## config.mk

```make
export PLATFORM = asap7
export DESIGN_NAME = ps2_key_decoder
export DESIGN_NICKNAME = d
export VERILOG_FILES = /design/src/rtl/ps2_key_decoder.sv
export SDC_FILE = /design/constraint.sdc
export NUM_CORES = 1
export LEC_CHECK = 0
export BUFFER_PORTS_ARGS = -buffer_cell BUFx3_ASAP7_75t_R
export CAP_MARGIN = 10
export CORE_ASPECT_RATIO = 1.4
export CORE_MARGIN = 1
export CORE_UTILIZATION = 25
export CORNER = BC
export CTS_CLUSTER_DIAMETER = 25
export DETAILED_ROUTE_END_ITERATION = 8
export PLACE_DENSITY_LB_ADDON = 0.1
export SYNTH_ARGS = -nofsm -noshare
export SYNTH_HDL_FRONTEND = slang
export SYNTH_SLANG_ARGS = --single-unit
```

## constraint.sdc

```tcl
# times in ps, capacitances in fF
create_clock -name clk_i -period 310 [get_ports clk_i]
set_clock_uncertainty 10 [all_clocks]
set_input_delay 0 -clock clk_i [delete_from_list [all_inputs] [get_ports clk_i]]
set_output_delay 0 -clock clk_i [all_outputs]
set_load 10 [all_outputs]
```

## src/rtl/ps2_key_decoder.sv

```systemverilog
// PS/2 keyboard front end for the tank game: synchronizes and filters the
// PS/2 lines, receives 11-bit frames, and turns set-2 make/break scancodes
// into level-sensitive key states for both players.
//
// Handshake: byte_valid_o and frame_error_o are single-cycle pulses with no
// ready/back-pressure; the decoder consumes rx_byte in the byte_valid_o cycle.
module ps2_key_decoder #(
    parameter int FILTER_LEN     = 4,
    parameter int TIMEOUT_CYCLES = 50000
) (
    input  logic       clk_i,
    input  logic       reset_i,
    input  logic       ps2_clk_i,
    input  logic       ps2_data_i,
    output logic [3:0] player_1_move_o,
    output logic [3:0] player_2_move_o,
    output logic       player_1_shoot_o,
    output logic       player_2_shoot_o,
    output logic       byte_valid_o,
    output logic       frame_error_o
);

    localparam int FW = $clog2(FILTER_LEN + 1);
    localparam int TW = $clog2(TIMEOUT_CYCLES + 1);

    typedef enum logic {IDLE = 1'b0, RECV = 1'b1} state_t;

    logic [1:0]    clk_sync;
    logic [1:0]    data_sync;
    logic          clk_s;
    logic          data_s;
    logic          filt_clk;
    logic [FW-1:0] filt_cnt;
    logic          fall;

    state_t        state;
    state_t        state_next;
    logic [3:0]    bit_cnt;
    logic [TW-1:0] tcnt;
    logic [10:0]   shreg;
    logic [10:0]   full;
    logic          frame_done;
    logic          timeout;
    logic          good;
    logic [7:0]    rx_byte;
    logic          ext_pend;
    logic          brk_pend;

    assign clk_s  = clk_sync[1];
    assign data_s = data_sync[1];
    // Frame is shifted in from the top, so after 11 edges bit0 sits at [0].
    assign full   = {data_s, shreg[10:1]};
    assign good   = (full[0] == 1'b0) && (full[10] == 1'b1) && (^full[9:1] == 1'b1);

    // Two-flop synchronizers; lines idle high so reset to 1.
    always_ff @(posedge clk_i) begin
        if (reset_i) begin
            clk_sync  <= 2'b11;
            data_sync <= 2'b11;
        end else begin
            clk_sync  <= {clk_sync[0], ps2_clk_i};
            data_sync <= {data_sync[0], ps2_data_i};
        end
    end

    // Glitch filter: level follows only after FILTER_LEN differing samples.
    always_ff @(posedge clk_i) begin
        if (reset_i) begin
            filt_clk <= 1'b1;
            filt_cnt <= '0;
            fall     <= 1'b0;
        end else begin
            fall <= 1'b0;
            if (clk_s == filt_clk) begin
                filt_cnt <= '0;
            end else if (filt_cnt == FW'(FILTER_LEN - 1)) begin
                filt_clk <= clk_s;
                filt_cnt <= '0;
                fall     <= ~clk_s;
            end else begin
                filt_cnt <= filt_cnt + 1'b1;
            end
        end
    end

    // Receiver state register.
    always_ff @(posedge clk_i) begin
        if (reset_i) state <= IDLE;
        else         state <= state_next;
    end

    // Receiver next state: frame completion on the stop edge, abort on timeout.
    always_comb begin
        state_next = state;
        frame_done = 1'b0;
        timeout    = 1'b0;
        case (state)
            IDLE: begin
                if (fall) state_next = RECV;
            end
            RECV: begin
                if (fall && bit_cnt == 4'd10) begin
                    frame_done = 1'b1;
                    state_next = IDLE;
                end else if (!fall && tcnt == TW'(TIMEOUT_CYCLES - 1)) begin
                    timeout    = 1'b1;
                    state_next = IDLE;
                end
            end
            default: state_next = IDLE;
        endcase
    end

    // Receiver datapath: bit counter, shift register, timeout, result pulses.
    always_ff @(posedge clk_i) begin
        if (reset_i) begin
            bit_cnt       <= '0;
            tcnt          <= '0;
            shreg         <= '0;
            rx_byte       <= '0;
            byte_valid_o  <= 1'b0;
            frame_error_o <= 1'b0;
        end else begin
            byte_valid_o  <= 1'b0;
            frame_error_o <= 1'b0;
            if (fall) shreg <= full;
            if (state == IDLE) begin
                tcnt <= '0;
                if (fall) bit_cnt <= 4'd1;
            end else if (frame_done) begin
                bit_cnt <= '0;
                tcnt    <= '0;
                if (good) begin
                    byte_valid_o <= 1'b1;
                    rx_byte      <= full[8:1];
                end else begin
                    frame_error_o <= 1'b1;
                end
            end else if (timeout) begin
                bit_cnt       <= '0;
                tcnt          <= '0;
                shreg         <= '0;
                frame_error_o <= 1'b1;
            end else if (fall) begin
                bit_cnt <= bit_cnt + 4'd1;
                tcnt    <= '0;
            end else begin
                tcnt <= tcnt + 1'b1;
            end
        end
    end

    // Scancode decoder: prefix flags, then (ext, code) lookup sets key = !break.
    always_ff @(posedge clk_i) begin
        if (reset_i) begin
            ext_pend         <= 1'b0;
            brk_pend         <= 1'b0;
            player_1_move_o  <= '0;
            player_2_move_o  <= '0;
            player_1_shoot_o <= 1'b0;
            player_2_shoot_o <= 1'b0;
        end else if (byte_valid_o) begin
            if (rx_byte == 8'hE0) begin
                ext_pend <= 1'b1;
            end else if (rx_byte == 8'hF0) begin
                brk_pend <= 1'b1;
            end else begin
                case ({ext_pend, rx_byte})
                    9'h01C:  player_1_move_o[3] <= ~brk_pend;
                    9'h023:  player_1_move_o[2] <= ~brk_pend;
                    9'h01D:  player_1_move_o[1] <= ~brk_pend;
                    9'h01B:  player_1_move_o[0] <= ~brk_pend;
                    9'h029:  player_1_shoot_o   <= ~brk_pend;
                    9'h05A:  player_2_shoot_o   <= ~brk_pend;
                    9'h16B:  player_2_move_o[3] <= ~brk_pend;
                    9'h174:  player_2_move_o[2] <= ~brk_pend;
                    9'h175:  player_2_move_o[1] <= ~brk_pend;
                    9'h172:  player_2_move_o[0] <= ~brk_pend;
                    default: ;
                endcase
                ext_pend <= 1'b0;
                brk_pend <= 1'b0;
            end
        end
    end

endmodule

```

==> results of run 1 <==
## power breakdown
group | internal, uW | switching (uW) | leakage, uW
clock network | 121 | 112 | 0.00132
logic | 5.23 | 6.51 | 0.0172
registers | 301 | 0.667 | 0.0101
## metrics by stage
step	setup WS (ps)	power [uW]	instance area, um2	hold slack (ps)
floorplan	76.0	320	41.1	-5.45
global placement	70.1	322	44.9	5.83
detailed placement	67.3	322	44.9	5.63
CTS	72.3	555	47.5	1.94
global route	68.6	564	47.5	1.62
finish	72.7	547	47.5	3.80
## flip-flops by register name (all words and copies together) (netlist names)
| register | count |
|---|---|
| tcnt | 16 |
| shreg | 10 |
| rx_byte | 8 |
| bit_cnt | 4 |
| player_1_move_o | 4 |
| player_2_move_o | 4 |
| filt_cnt | 3 |
| clk_sync | 2 |
| data_sync | 2 |
| brk_pend | 1 |
| byte_valid_o | 1 |
| ext_pend | 1 |
| fall | 1 |
| filt_clk | 1 |
| frame_error_o | 1 |
| player_1_shoot_o | 1 |
| player_2_shoot_o | 1 |
| state | 1 |
## critical path, delay by kind of cell (launching register included)
family / cells / cell delay [ps]
XOR/XNOR: 1 / 26
AND/OR/NAND/NOR: 5 / 143
flip-flops: 1 / 52
## cells in the final DEF (no fill, tap or decap), drive strengths merged
cell type / synthesis / routed
OR3: 14 / 14
OAI21: 3 / 3
OA21: 3 / 3
AOI21: 3 / 3
AOI211: 9 / 9
AND3: 15 / 15
NAND2: 41 / 41
BUF: 10 / 42
NAND3: 1 / 1
AND5: 2 / 2
AO32: 2 / 2
INV: 41 / 43
AND2: 9 / 9
DFFHQN: 62 / 62
AO21: 5 / 5
OR5: 8 / 8
NOR2: 7 / 7
OA211: 21 / 21
AND4: 9 / 9
OR2: 11 / 11
XOR2: 5 / 5
XNOR2: 10 / 10
OR4: 12 / 12
## per-layer routing
layer | vias up | routed length, um
M7 | - | 0
M6 | 0 | 0
M5 | 0 | 17
M4 | 16 | 32
M3 | 47 | 368
M2 | 1397 | 293
M1 | 1097 | -
## layout make-up
| cell class | count | area, um2 | area share [%] |
|---|---|---|---|
| inverters | 41 | 1.79 | 3.77 |
| flip-flops and latches | 62 | 18.1 | 38.0 |
| clock buffers | 14 | 1.57 | 3.31 |
| well taps | 110 | 3.21 | 6.75 |
| multi-input cells | 190 | 20.5 | 43.0 |
| repair buffers | 28 | 2.27 | 4.79 |
| clock inverters | 2 | 0.146 | 0.307 |
## timing repair
action	in CTS	in global routing
hold buffers	12	0
hold endpoints to repair	20	0
gates resized for setup	0	0
## logic make-up (layout without fill, tap and decap cells)
group	Yosys count	after routing	synth area share [%]
AO/OA/AOI/OAI	46	46	13.9
XOR/XNOR	15	15	5.92
buffers and inverters	51	85	6.31
flip-flops	62	62	44.0
AND/OR/NAND/NOR	129	129	30.0
## worst max-delay path by stage
| stage | start | end | slack (ps) | depth (start not counted) |
|---|---|---|---|---|
| finish | tcnt[0]$_SDFF_PP0_ | tcnt[15]$_SDFF_PP0_ | 73 | 6 |
| global route | tcnt[0]$_SDFF_PP0_ | tcnt[15]$_SDFF_PP0_ | 69 | 6 |
| CTS | tcnt[0]$_SDFF_PP0_ | tcnt[15]$_SDFF_PP0_ | 72 | 6 |
| detailed placement | tcnt[0]$_SDFF_PP0_ | tcnt[15]$_SDFF_PP0_ | 67 | 6 |
| global placement | tcnt[0]$_SDFF_PP0_ | tcnt[15]$_SDFF_PP0_ | 70 | 6 |
| floorplan | tcnt[0]$_SDFF_PP0_ | tcnt[15]$_SDFF_PP0_ | 76 | 6 |
==> results.sh, run 1 <==
export IMPL_grt_total_usage_pct=4.22
export IMPL_ys_top_cells_by_area="DFFHQNx1, NAND2x1, OA211x2"
export IMPL_ys_seq_area_share_pct=44.0
export IMPL_synth_common_cells="DFFHQNx1, INVx1, NAND2x1"
export IMPL_yosysTopAreaCellShare_pct=44.0
export IMPL_setup_viol=0
export IMPL_netlist_area_um2=41.1
export IMPL_rsz0062_at_grt="no"
export IMPL_vias_per_cell=5.72
export IMPL_tightest_slew_ps=84.7
export IMPL_first_pass_iters=2
export IMPL_period_share_pct=76.5
export IMPL_hold_path_class="input pin to register"
export IMPL_critPathArrivalTime_ps=268
export IMPL_drt_initial_drc_count=34
export IMPL_async_flop_share_pct=0
export IMPL_yosys_warnings=1
export IMPL_die_area_um2=221
export IMPL_clk_latency_ps=47
export IMPL_worstPathCellList="OR5x1 -> OR3x2 -> OR3x2 -> OR3x1 -> XOR2x2 -> AND2x4"
export IMPL_gr_usage_m3_pct=8.41
export IMPL_rrSetupSlack_ps=73
export IMPL_power_leakage_uw=0.0286
export IMPL_slowest_delay_ps=52
export IMPL_cp_slowest_cell="DFFHQNx1"
export IMPL_fp_dieW_um=12.8
export IMPL_area_growth_pct=15.6
export IMPL_vdd_drop_max_mv=3.35
export IMPL_dieHeight_um=17.2
export IMPL_path_clk_slew_ps=16
export IMPL_cap_viol_max_count=0
export IMPL_status="finished, final reports clean"
export IMPL_grt_util_m4_pct=1.65
export IMPL_holdCritStartpoint="ps2_data_i"
export IMPL_grt_pass1_wl_um=1180
export IMPL_avgSynthCellArea_um2=0.136
export IMPL_io_pins=16
export IMPL_report_final_slew_viol_count=0
export IMPL_slew_headroom_pct=73.5
export IMPL_clock_sinks=62
export IMPL_drive_above_1_share_pct=31.5
export IMPL_hpwl_um=512
export IMPL_fin_crit_ps=237
export IMPL_wl_per_cell_um=1.59
export IMPL_coreArea_um2=160
export IMPL_grt_max_degree=22
export IMPL_synth_most_common_cell="DFFHQNx1"
export IMPL_criticalPathCategory="register to register"
export IMPL_worstHoldPathCells=6
export IMPL_clock_path_buffers=2
export IMPL_num_rows=55
export IMPL_p_per_area_nw_per_um2=11500
export IMPL_final_nets=336
export IMPL_start_kind="register"
export IMPL_num_vias=2557
export IMPL_numCtsBuffers=9
export IMPL_cts_tree="done"
export IMPL_post_cts_setup_buffer_count=0
export IMPL_cp_required_ps=341
export IMPL_synth_seq_cells=62
export IMPL_grt_remaining_overflow=0
export IMPL_synthCells=303
export IMPL_max_freq_mhz=4210
export IMPL_htree_num_levels=3
export IMPL_wirelength_um=711
export IMPL_antenna_cells=0
export IMPL_setup_tns_ps=0
export IMPL_hold_path_end="data_sync[0]$_SDFF_PP1_"
export IMPL_final_cells=447
export IMPL_port_buffers=15
export IMPL_fin_util_pct=29.6
export IMPL_hold_violations=0
export IMPL_drc=0
export IMPL_grt_most_used_layer="M2"
export IMPL_synth_top_area_cell="DFFHQNx1"
export IMPL_ant_nets=0
export IMPL_synth_ff_type="DFFHQNx1"
export IMPL_start_util_pct=25.6
export IMPL_r2r_end="tcnt[15]$_SDFF_PP0_"
export IMPL_r2r_cells=6
export IMPL_routabilityCongestion=0.509
export IMPL_filler_cell_count=765
export IMPL_crit_fanout=6
export IMPL_synth_cell_types=29
export IMPL_first_global_vias=2496
export IMPL_use_m2_pct=8.84
export IMPL_placed_cells=419
export IMPL_worst_path_most_repeated_cell="OR3x2"
export IMPL_end_kind="register"
export IMPL_reg2reg_from="tcnt[0]$_SDFF_PP0_"
export IMPL_syn_num_nets=307
export IMPL_cts_root_buffer="BUFx4"
Power figures use the tool's default switching activity.
==> inputs of run 2 (changes only) <==
==> constraint.sdc (replaced) <==
# times in ps, capacitances in fF
create_clock -name clk_i -period 220 [get_ports clk_i]
set_clock_uncertainty 10 [all_clocks]
set_input_delay 0 -clock clk_i [delete_from_list [all_inputs] [get_ports clk_i]]
set_output_delay 0 -clock clk_i [all_outputs]
set_load 10 [all_outputs]
==> run 2 against run 1 <==
  * Die area unchanged
  * First-iteration DRC count down 15%
  * Sequential share of layout area shrank 2.0 points
  * Sequential cell count stayed put
  * Combinational power rose by 58%
  * Largest power group unchanged
==> results.sh, run 2 (synthesis gave the netlist of run 1 again) <==
export IMPL_power_leakage_uw=0.0327
export IMPL_io_pins=16
export IMPL_port_buffers=15
export IMPL_criticalPathCategory="register to register"
export IMPL_first_global_vias=2576
export IMPL_worstHoldPathCells=6
export IMPL_dieHeight_um=17.2
export IMPL_path_clk_slew_ps=16
export IMPL_layout_common_cells="DFFHQNx1, INVx1, NAND2x1"
export IMPL_hold_violations=0
export IMPL_top_register="tcnt"
export IMPL_fin_crit_ps=215
export IMPL_wl_per_cell_um=1.56
export IMPL_largest_reg_flops=16
export IMPL_end_kind="register"
export IMPL_filler_cell_count=773
export IMPL_drt_initial_drc_count=29
export IMPL_top_regs="tcnt: 16 flops, shreg: 10 flops, rx_byte: 8 flops"
export IMPL_fin_util_pct=31.3
export IMPL_rsz0062_at_grt="no"
export IMPL_die_area_um2=221
export IMPL_ant_nets=0
export IMPL_hpwl_um=530
export IMPL_max_freq_mhz=4660
export IMPL_drive_above_1_share_pct=36.1
export IMPL_crit_fanout=4
export IMPL_p_per_area_nw_per_um2=16100
export IMPL_r2r_cells=6
export IMPL_num_rows=55
export IMPL_clk_latency_ps=47
export IMPL_fp_dieW_um=12.8
export IMPL_cap_viol_max_count=0
export IMPL_cp_required_ps=249
export IMPL_first_pass_iters=4
export IMPL_hold_path_class="input pin to register"
export IMPL_vias_per_cell=5.69
export IMPL_drc=0
export IMPL_vdd_drop_max_mv=4.55
export IMPL_start_util_pct=25.6
export IMPL_grt_remaining_overflow=0
export IMPL_grt_max_degree=23
export IMPL_grt_total_usage_pct=4.30
export IMPL_slew_headroom_pct=82.9
export IMPL_routabilityCongestion=0.526
export IMPL_final_common_cell="DFFHQNx1"
export IMPL_num_vias=2690
export IMPL_cts_tree="done"
export IMPL_cts_root_buffer="BUFx4"
export IMPL_htree_num_levels=3
export IMPL_antenna_cells=0
export IMPL_status="finished, final reports clean"
export IMPL_numCtsBuffers=9
export IMPL_coreArea_um2=160
export IMPL_setup_viol=0
export IMPL_period_share_pct=97.6
export IMPL_grt_util_m4_pct=1.45
export IMPL_grt_pass1_wl_um=1190
export IMPL_use_m2_pct=8.49
export IMPL_tightest_slew_ps=54.6
export IMPL_grt_most_used_layer="M3"
export IMPL_gr_usage_m3_pct=8.76
export IMPL_area_growth_pct=21.9
export IMPL_report_final_slew_viol_count=0
export IMPL_clock_sinks=62
export IMPL_start_kind="register"
export IMPL_setup_tns_ps=0
export IMPL_critPathArrivalTime_ps=244
export IMPL_final_nets=362
export IMPL_wirelength_um=739
export IMPL_clock_path_buffers=2
## run 2: cell count changes in the layout (fill, tap and decap cells not counted), sizes merged
cell	delta
INV	-1
AND4	+1
BUF	+26
## run 2: final timing paths
check | start | to | slack [ps]
min reg2reg | data_sync[0]$_SDFF_PP1_ | data_sync[1]$_SDFF_PP1_ | 21
max reg2reg | tcnt[0]$_SDFF_PP0_ | tcnt[15]$_SDFF_PP0_ | 5
max | tcnt[0]$_SDFF_PP0_ | tcnt[15]$_SDFF_PP0_ | 5
min | ps2_data_i | data_sync[0]$_SDFF_PP1_ | 3
## run 2: worst max-delay path: stages, from the launching register on
cell and delay, ps:
DFFHQNx1 41, OR5x1 41, OR3x2 28, OR3x2 25, OR3x1 23, XOR2x2 25
AND2x4 13
## run 2: per-layer routing
layer / share of wire [%] / wire [um] / vias up
M7: 0 / 0 / -
M6: 0 / 0 / 0
M5: 3.2 / 24 / 0
M4: 4.5 / 33 / 17
M3: 51 / 380 / 66
M2: 41 / 301 / 1456
M1: - / - / 1151
## run 2: layout make-up
| cell class | count | area, um2 | area share [%] |
|---|---|---|---|
| Clock buffer | 15 | 1.85 | 3.69 |
| Clock inverter | 1 | 0.0729 | 0.145 |
| Inverter | 41 | 1.79 | 3.58 |
| Multi-Input combinational cell | 191 | 20.6 | 41.1 |
| Sequential cell | 62 | 18.1 | 36.1 |
| Tap cell | 110 | 3.21 | 6.40 |
| Timing Repair Buffer | 53 | 4.52 | 9.01 |
## run 2: per-stage QoR
step	hold WS, ps	worst slack, ps	cells	instance area (um2)	total power, uW
final	3.33	5.21	473	50.1	809
after CTS	1.71	0.0871	472	50.0	818
after global routing	1.28	0.455	473	50.1	831
after global placement	5.56	-0.784	443	47.1	455
after floorplan	-5.45	-14.0	303	41.1	451
after detailed placement	5.43	-2.05	443	47.1	455
## run 2: timing repair
item,CTS,global route
cloned,1,0
resized for setup,0,1
pin swaps,1,5
setup endpoints to repair,3,19
hold endpoints to repair,41,0
hold buffers,12,0
setup buffers,0,1
## run 2: power by group
part	switching, uW	internal [uW]	total, uW
logic	9.77	8.81	18.6
clock network	161	204	364
registers	0.910	425	426
total	171	637	809
